<file path="src/rtl/exhaustive_sweep_capture_pkg.sv">
// -----------------------------------------------------------------------------
// sweep_pkg
// Shared definitions for the exhaustive sweep capture block:
//   - sweep_state_t : sequencer states
//   - DEFAULT_POLY  : default MISR feedback polynomial (CRC-16-CCITT taps)
//   - gray_of()     : binary-to-Gray conversion used for Gray-ordered sweeps
// -----------------------------------------------------------------------------
package sweep_pkg;

  typedef enum logic [2:0] {
    S_IDLE    = 3'd0,
    S_DRIVE   = 3'd1,
    S_SETTLE  = 3'd2,
    S_CAPTURE = 3'd3,
    S_DONE    = 3'd4
  } sweep_state_t;

  localparam logic [15:0] DEFAULT_POLY = 16'h1021;

  // Sweep index is at most 16 bits wide; callers truncate to their width.
  function automatic logic [15:0] gray_of(input logic [15:0] idx);
    return idx ^ (idx >> 1);
  endfunction

endpackage

</file>
<file path="src/rtl/exhaustive_sweep_capture_misr.sv">
// -----------------------------------------------------------------------------
// misr_reg
// Multiple-input signature register. Each enabled cycle shifts the signature
// left, applies POLY feedback when the outgoing MSB is set, and XORs in the
// zero-extended input word.
// Ports:
//   CK    in   clock, rising edge
//   reset in   asynchronous active-low reset (loads SEED)
//   clr   in   synchronous reload of SEED (has priority over en)
//   en    in   fold din into the signature this edge
//   din   in   DIN_W-bit word to fold in
//   sig   out  current signature
// -----------------------------------------------------------------------------
module misr_reg
  import sweep_pkg::*;
#(
  parameter int               SIG_W = 16,
  parameter int               DIN_W = 1,
  parameter logic [SIG_W-1:0] POLY  = SIG_W'(DEFAULT_POLY),
  parameter logic [SIG_W-1:0] SEED  = '0
) (
  input  logic             CK,
  input  logic             reset,
  input  logic             clr,
  input  logic             en,
  input  logic [DIN_W-1:0] din,
  output logic [SIG_W-1:0] sig
);

  logic [SIG_W-1:0] sig_nxt;

  always_comb begin
    sig_nxt = {sig[SIG_W-2:0], 1'b0}
            ^ (sig[SIG_W-1] ? POLY : '0)
            ^ SIG_W'(din);
  end

  always_ff @(posedge CK or negedge reset) begin
    if (!reset) begin
      sig <= SEED;
    end else if (clr) begin
      sig <= SEED;
    end else if (en) begin
      sig <= sig_nxt;
    end
  end

endmodule

</file>
<file path="src/rtl/exhaustive_sweep_capture.sv">
// -----------------------------------------------------------------------------
// exhaustive_sweep_capture
// Walks every 2^N_IN input vector (binary or Gray order) into a circuit under
// test, waits SETTLE_CYC cycles, samples the response once, streams each
// (vector, response) record over valid/ready and folds the response into a
// MISR signature.
// Ports:
//   CK        in   clock, rising edge
//   reset     in   asynchronous active-low reset
//   start     in   begin a sweep from IDLE or DONE
//   abort     in   return to IDLE, clear outputs and signature (beats start)
//   stim_out  out  registered vector to the circuit under test
//   resp_in   in   response from the circuit under test
//   cap_valid out  capture record valid
//   cap_ready in   logger accepts record
//   cap_vec   out  vector the record belongs to
//   cap_resp  out  sampled response
//   busy      out  high in DRIVE/SETTLE/CAPTURE
//   done      out  high while in DONE
//   sig       out  MISR signature, final once done is high
// -----------------------------------------------------------------------------
module exhaustive_sweep_capture
  import sweep_pkg::*;
#(
  parameter int               N_IN       = 3,
  parameter int               N_OUT      = 1,
  parameter int               SETTLE_CYC = 1,
  parameter int               GRAY       = 0,
  parameter int               SIG_W      = 16,
  parameter logic [SIG_W-1:0] POLY       = SIG_W'(DEFAULT_POLY),
  parameter logic [SIG_W-1:0] SEED       = '0
) (
  input  logic             CK,
  input  logic             reset,
  input  logic             start,
  input  logic             abort,
  output logic [N_IN-1:0]  stim_out,
  input  logic [N_OUT-1:0] resp_in,
  output logic             cap_valid,
  input  logic             cap_ready,
  output logic [N_IN-1:0]  cap_vec,
  output logic [N_OUT-1:0] cap_resp,
  output logic             busy,
  output logic             done,
  output logic [SIG_W-1:0] sig
);

  // One extra index bit keeps the terminal compare unambiguous at N_IN=16.
  localparam logic [N_IN:0] LAST_IDX  = {1'b0, {N_IN{1'b1}}};
  localparam logic [7:0]    SETTLE_LD = 8'(SETTLE_CYC);

  sweep_state_t  state;
  logic [N_IN:0] idx;
  logic [N_IN:0] idx_nxt;
  logic [7:0]    settle_cnt;
  logic          sweep_start;
  logic          cap_take;
  logic          misr_clr;

  function automatic logic [N_IN-1:0] vec_of(input logic [N_IN:0] i);
    logic [15:0] w;
    logic [15:0] g;
    w = 16'(i[N_IN-1:0]);
    g = (GRAY != 0) ? gray_of(w) : w;
    return g[N_IN-1:0];
  endfunction

  assign idx_nxt     = idx + {{N_IN{1'b0}}, 1'b1};
  assign sweep_start = start && !abort && ((state == S_IDLE) || (state == S_DONE));
  // Edge that enters CAPTURE: straight from DRIVE with no settle time,
  // otherwise the last SETTLE cycle.
  assign cap_take    = !abort &&
                       (((state == S_DRIVE) && (SETTLE_CYC == 0)) ||
                        ((state == S_SETTLE) && (settle_cnt == 8'd1)));
  assign misr_clr    = abort || sweep_start;

  misr_reg #(
    .SIG_W (SIG_W),
    .DIN_W (N_OUT),
    .POLY  (POLY),
    .SEED  (SEED)
  ) u_misr (
    .CK    (CK),
    .reset (reset),
    .clr   (misr_clr),
    .en    (cap_take),
    .din   (resp_in),
    .sig   (sig)
  );

  // stim_out is loaded on the edge that enters DRIVE, so the circuit under
  // test already sees the new vector during DRIVE. This gives a meaningful
  // sample even with SETTLE_CYC=0, and cap_vec can copy stim_out directly.
  always_ff @(posedge CK or negedge reset) begin
    if (!reset) begin
      state      <= S_IDLE;
      idx        <= '0;
      settle_cnt <= '0;
      stim_out   <= '0;
      cap_vec    <= '0;
      cap_resp   <= '0;
      cap_valid  <= 1'b0;
      busy       <= 1'b0;
      done       <= 1'b0;
    end else if (abort) begin
      state      <= S_IDLE;
      idx        <= '0;
      settle_cnt <= '0;
      stim_out   <= '0;
      cap_vec    <= '0;
      cap_resp   <= '0;
      cap_valid  <= 1'b0;
      busy       <= 1'b0;
      done       <= 1'b0;
    end else begin
      case (state)
        S_IDLE, S_DONE: begin
          if (sweep_start) begin
            idx      <= '0;
            stim_out <= vec_of('0);
            done     <= 1'b0;
            busy     <= 1'b1;
            state    <= S_DRIVE;
          end
        end
        S_DRIVE: begin
          settle_cnt <= SETTLE_LD;
          if (cap_take) begin
            cap_resp  <= resp_in;
            cap_vec   <= stim_out;
            cap_valid <= 1'b1;
            state     <= S_CAPTURE;
          end else begin
            state <= S_SETTLE;
          end
        end
        S_SETTLE: begin
          if (cap_take) begin
            cap_resp  <= resp_in;
            cap_vec   <= stim_out;
            cap_valid <= 1'b1;
            state     <= S_CAPTURE;
          end else begin
            settle_cnt <= settle_cnt - 8'd1;
          end
        end
        S_CAPTURE: begin
          if (cap_ready) begin
            cap_valid <= 1'b0;
            if (idx == LAST_IDX) begin
              busy  <= 1'b0;
              done  <= 1'b1;
              state <= S_DONE;
            end else begin
              idx      <= idx_nxt;
              stim_out <= vec_of(idx_nxt);
              state    <= S_DRIVE;
            end
          end
        end
        default: begin
          state <= S_IDLE;
          busy  <= 1'b0;
          done  <= 1'b0;
        end
      endcase
    end
  end

endmodule

</file>
<file path="config.mk">
export PLATFORM = asap7
export DESIGN_NAME = exhaustive_sweep_capture
export DESIGN_NICKNAME = d
export VERILOG_FILES = /design/src/rtl/exhaustive_sweep_capture_pkg.sv /design/src/rtl/exhaustive_sweep_capture_misr.sv /design/src/rtl/exhaustive_sweep_capture.sv
export SDC_FILE = /design/constraint.sdc
export NUM_CORES = 1
export LEC_CHECK = 0
export BUFFER_PORTS_ARGS = -buffer_cell BUFx3_ASAP7_75t_R
export CORE_MARGIN = 3
export CORE_UTILIZATION = 35
export CORNER = BC
export CTS_CLUSTER_SIZE = 8
export DETAILED_ROUTE_END_ITERATION = 16
export HOLD_SLACK_MARGIN = 15.0
export REMOVE_ABC_BUFFERS = 1
export SLEW_MARGIN = 0
export SYNTH_ARGS = -nofsm -noshare
export SYNTH_HDL_FRONTEND = slang
export SYNTH_HIERARCHICAL = 1
export SYNTH_MINIMUM_KEEP_SIZE = 0
export SYNTH_SLANG_ARGS = --single-unit
export TNS_END_PERCENT = 100
</file>
<file path="constraint.sdc">
# times in ps, capacitances in fF
create_clock -name CK -period 275 [get_ports CK]
set_clock_uncertainty 20 [all_clocks]
set_input_delay 27.5 -clock CK [delete_from_list [all_inputs] [get_ports CK]]
set_output_delay 27.5 -clock CK [all_outputs]
set_load 0.5 [all_outputs]
</file>
==> results of run 1 <==
==> flip-flops by register name, indices dropped and copies added, names as in the netlist <==
name,count
cap_valid,1
idx,2
u_misr/sig,16
stim_out,2
settle_cnt,8
done,1
busy,1
state,3
cap_vec,3
cap_resp,1
==> area by class of cell <==
| cell class | count | share of cell area (%) |
|---|---|---|
| tie cells | 38 | 4.40 |
| repair buffers | 50 | 11.2 |
| clock inverters | 1 | 0.193 |
| flip-flops and latches | 38 | 38.1 |
| inverters | 38 | 4.44 |
| well taps | 66 | 5.09 |
| multi-input cells | 120 | 35.1 |
| clock buffers | 6 | 1.43 |
==> Yosys cell counts (all sizes together), types with 2 or more instances <==
library cell,n,area share [%]
AND2,8,2.8
AND3,7,2.0
AND4,4,1.4
AND5,2,1.9
AO21,13,3.8
AO32,3,1.1
AOI21,2,0.76
AOI22,3,1.4
BUF,13,4.1
DFFASRHQN,38,47
INV,38,5.5
NAND2,19,5.4
NOR2,10,2.8
OA21,8,2.7
OA211,20,7.6
OAI21,3,1.1
OR2,3,0.85
OR4,3,1.0
TIEHI,2,0.28
XNOR2,4,2.2
XOR2,3,1.6
==> layer usage <==
layer	vias up	global-route usage [%]	wire, um
M1	815	-	-
M2	1218	7.67	252
M3	125	6.34	303
M4	25	1.74	70
M5	0	0.841	20
M6	0	0	0
M7	-	0	0
==> worst max-delay path, stage by stage, from the launching register on <==
cell and delay (ps):
DFFASRHQNx1 55, AND5x2 34, AND4x2 37, NAND2x1 22, INVx1 14, BUFx6f 24
OA21x2 22, OA21x2 15
==> power by group <==
part,leakage (nW),internal (mW),switching (mW)
registers,3.86,0.160,0.0251
clock network,0.419,0.0430,0.0688
logic,15.4,0.108,0.0942
total,19.7,0.311,0.188
==> final timing paths <==
kind | startpoint | endpoint | slack, ps | depth (start not counted)
max | settle_cnt[5] | u_misr/sig[12] | 14 | 7
min | cap_ready | state[1] | 17 | 5
max reg2reg | settle_cnt[5] | u_misr/sig[12] | 14 | 7
min reg2reg | done | done | 20 | 1
max in group asynchronous | reset | busy | 184 | 4
min in group asynchronous | reset | u_misr/sig[13] | 18 | 4
==> logic make-up after synthesis <==
family	synth area share [%]
simple gates	19.1
buf+inv	9.59
compound gates	20.3
other cells	0.285
xor+xnor	3.80
flops	46.9
==> timing repair <==
action	CTS	global route
endpoints found under the hold margin	49	0
hold buffers	14	0
setup buffers	0	0
==> metrics by stage <==
step	hold WS (ps)	std cells	util, %
after floorplan	-9.40	234	-
after global routing	15.3	357	45.4
after CTS	15.5	357	45.4
after global placement	18.6	336	43.4
after detailed placement	20.0	336	43.4
final	16.7	357	45.4
==> impl_metrics.ini, run 1 <==
[global_routing]
first_global_vias = 2022
grt_pass1_wl_um = 1030
grt_start_max_net_pins = 39
gr-total-overflow = 0
grt_usage_pct = 3.40

[clock_network]
cts_made_buffers = 5
cts_tree = done
cts_resized = 0
cts.sinks = 38
clk_latency_ps = 39
cts_buffer_depth = 2
h-tree-depth = 2
path_clk_slew_ps = 25
clockRootBuffer = BUFx2

[layout]
final_cell_area_sq_um = 37.8
n_antenna_cell = 0
final_cell_mix = DFFASRHQNx1, TIEHIx1, INVx1, BUFx3, OA211x2
drive_above_1_share_pct = 37.1
layout.nets = 297
n_fill_cell = 443
multi_input_area_sq_um = 13.3
seqCellArea_sq_um = 14.4
area_growth_pct = 23.0

[timing]
setup_viol_count_final = 0
worst_slew_pin_slew_ps = 133
layout_min_cycle_time_ps = 261
setup_slack_ps = 13.7
setup_tns_ps = 0
period_share_pct = 95.0
drv_slew = 0
rsz0062_at_grt = no
max_slew_margin_pct = 58.5
final_hold_viol_count = 0
max_freq_mhz = 3830

[logic_synthesis]
async_flop_share_pct = 100
synth-main-ff-cell = DFFASRHQNx1
ys_types = 35
synth-seq-cells = 38
syn_area_sq_um = 30.7
syn_inst = 211
avgSynthCellArea_sq_um = 0.146
seq_area_frac_synth_pct = 46.9
yosys_warnings = 33

[placed_design]
place_congestion = 0.533
dp_slack_ps = 17.9
dpl-instance-area_sq_um = 36.1
place.port_buffers = 31
dpl.hpwl_um = 473

[run_status]
outcome = completed

[routing]
post_drt_wl_per_cell_um = 1.81
ant_nets = 0
wirelength_um = 646
first_pass_iters = 4
vias_per_cell = 6.11
vias = 2183
drc = 0
drt-initial-drc-count = 62

[floorplanning]
die_x_um = 15.4
fp.coreArea_sq_um = 83.2
die_area_sq_um = 236
die_h_um = 15.4
num_rows = 33
ioPinCount = 32
start_util_pct = 36.9

[power_and_ir_drop]
irDropWorstVdd_mv = 2.62
p_per_area_nw_per_um2 = 13200
power.total_mw = 0.499
p_leak_nw = 19.7

[flow_run]
max_cap_viol_count = 0

[critical_path]
critPathRequiredTime_ps = 282
crit_path_end_kind = flip-flop
arrival_ps = 268
cp_max_fo = 31
path_class = flip-flop to flip-flop
start_kind = flip-flop

[worst_hold_path]
min_path_type = input pin to flip-flop
(Power assumes the default switching activity.)
==> run 2: changes to the inputs <==
--- a/config.mk
+++ b/config.mk
@@ -6,12 +6,14 @@
 export NUM_CORES = 1
 export LEC_CHECK = 0
 export BUFFER_PORTS_ARGS = -buffer_cell BUFx3_ASAP7_75t_R
+export CORE_ASPECT_RATIO = 0.6
 export CORE_MARGIN = 3
 export CORE_UTILIZATION = 35
 export CORNER = BC
 export CTS_CLUSTER_SIZE = 8
 export DETAILED_ROUTE_END_ITERATION = 16
 export HOLD_SLACK_MARGIN = 15.0
+export PLACE_DENSITY_LB_ADDON = 0.08
 export REMOVE_ABC_BUFFERS = 1
 export SLEW_MARGIN = 0
 export SYNTH_ARGS = -nofsm -noshare
==> run 2 against run 1 <==
Against the previous run:
- clock-buffer cell count unchanged
- hold slack worse by 0.32 ps
- via count down 1.6%
- die area up 1.6%
- fmax up 7.5%
- worst setup slack better by 18 ps
- design area down 0.46%
==> impl_metrics.ini, run 2 (synthesis gave the netlist of run 1 again) <==
[critical_path]
path_class = flip-flop to flip-flop
arrival_ps = 253
cp_max_fo = 31
critPathRequiredTime_ps = 285
crit_path_end_kind = flip-flop
cp_top_family = simple AND/OR/NAND/NOR gates
reg2reg_depth = 7
path_common_cell = OA21x2
crit_slowest_cell = DFFASRHQNx1
critPathMaxStageDelay_ps = 58
cp_cell_sequence = AND5x2 -> AND4x2 -> NAND2x1 -> INVx1 -> BUFx6f -> OA21x2 -> OA21x2
crit_buf_inv = 2
crit_cells = 7
start_kind = flip-flop

[timing]
final_hold_viol_count = 0
rsz0062_at_grt = no
layout_min_cycle_time_ps = 243
setup_tns_ps = 0
max_slew_margin_pct = 60.0
setup_slack_ps = 32.0
worst_slew_pin_slew_ps = 128
setup_viol_count_final = 0
max_freq_mhz = 4120
drv_slew = 0
period_share_pct = 88.4

[routing]
ant_nets = 0
post_drt_wl_per_cell_um = 1.90
vias_per_cell = 6.27
wirelength_um = 653
vias = 2149
drc = 0
first_pass_iters = 3
drt-initial-drc-count = 57

[clock_network]
cts_made_buffers = 5
h-tree-depth = 2
cts.sinks = 38
path_clk_slew_ps = 18
clockRootBuffer = BUFx4
cts_tree = done
cts_buffer_depth = 2
clk_latency_ps = 42

[placed_design]
numPlacedInstances = 320
dp_slack_ps = 35.4
place.port_buffers = 31
dpl.hpwl_um = 483
place_congestion = 0.529

[floorplanning]
fp.coreArea_sq_um = 81.3
die_area_sq_um = 240
die_h_um = 13.3
ioPinCount = 32
start_util_pct = 37.8
num_rows = 25
die_x_um = 18.1

[power_and_ir_drop]
seqPwrFrac_pct = 35.6
switchingPower_mw = 0.194
power.total_mw = 0.525
sw_frac_of_total_pct = 36.8
p_leak_nw = 20.0
p_int_mw = 0.332
combPwrFrac_pct = 38.1
irDropWorstVdd_mv = 3.27
clockPowerShare_pct = 26.4
p_per_area_nw_per_um2 = 14000

[layout]
fin_util_pct = 46.3
largest_register = u_misr/sig
top_regs = u_misr/sig x16, settle_cnt x8
seqCellArea_sq_um = 14.4
multi_input_area_sq_um = 13.3
n_fill_cell = 467
largest_register_ffs = 16
instances_no_fill = 343
final_cell_mix = DFFASRHQNx1, TIEHIx1, INVx1, BUFx3, OA211x2
layout.nets = 298
area_growth_pct = 22.5
n_antenna_cell = 0
drive_above_1_share_pct = 37.5

[worst_hold_path]
min_path_type = input pin to asynchronous set/reset pin

[global_routing]
grt_usage_pct = 3.36
grt_pass1_wl_um = 1010
gr-total-overflow = 0
grt_start_max_net_pins = 39
first_global_vias = 1856

[run_status]
outcome = completed

[flow_run]
max_cap_viol_count = 0
==> run 2: changes by cell type in the layout (fill, tap and decap cells not counted) <==
| cell | delta |
|---|---|
| BUFx2 | -4 |
| BUFx4 | +5 |
| INVx3 | +1 |
==> run 2: timing repair <==
| item | in CTS | in global routing |
|---|---|---|
| setup buffers | 0 | 0 |
| gates resized for setup | 0 | 0 |
| endpoints found under the hold margin | 50 | 0 |
| hold buffers | 15 | 0 |
==> run 2: routing by layer <==
layer	routed length (um)	global-route usage, %
M6	0	0
M2	289	8.32
M5	32	1.07
M4	67	1.85
M3	264	5.33
M7	0	0
==> run 2: worst paths after layout <==
kind / start / endpoint / slack (ps)
min in group CK: cap_ready / state[0] / 17
min reg2reg: done / done / 19
max: settle_cnt[2] / u_misr/sig[5] / 32
max reg2reg: settle_cnt[2] / u_misr/sig[5] / 32
max in group asynchronous: reset / settle_cnt[6] / 188
min: reset / busy / 16
==> run 2: through the flow <==
step / cell area (sq um) / hold WS [ps]
after floorplan: 31.0 / -9.40
after global placement: 35.7 / 18.7
after detailed placement: 35.7 / 19.1
after CTS: 37.6 / 15.7
after global routing: 37.6 / 16.3
final: 37.6 / 16.4
==> run 2: power groups by stage <==
| stage | Combinational, mW | Clock (mW) | Sequential, mW |
|---|---|---|---|
| after global routing | 0.210 | 0.147 | 0.188 |
| after floorplan | 0.162 | 0 | 0.190 |
| after CTS | 0.201 | 0.141 | 0.187 |
| final | 0.200 | 0.138 | 0.187 |
| after global placement | 0.196 | 0 | 0.191 |
| after detailed placement | 0.196 | 0 | 0.191 |
==> run 2: layout make-up <==
type                    count  area share (%)
flip-flops and latches     38            38.3
multi-input cells         120            35.3
repair buffers             51            11.4
inverters                  38            4.46
tie cells                  38            4.42
well taps                  50            3.88
clock buffers               6            1.82
clock inverters             2           0.388
==> run 2: worst min-delay path: stages <==
cell   delay [ps]
BUFx2          10
BUFx2          11
BUFx3          11
BUFx2          50
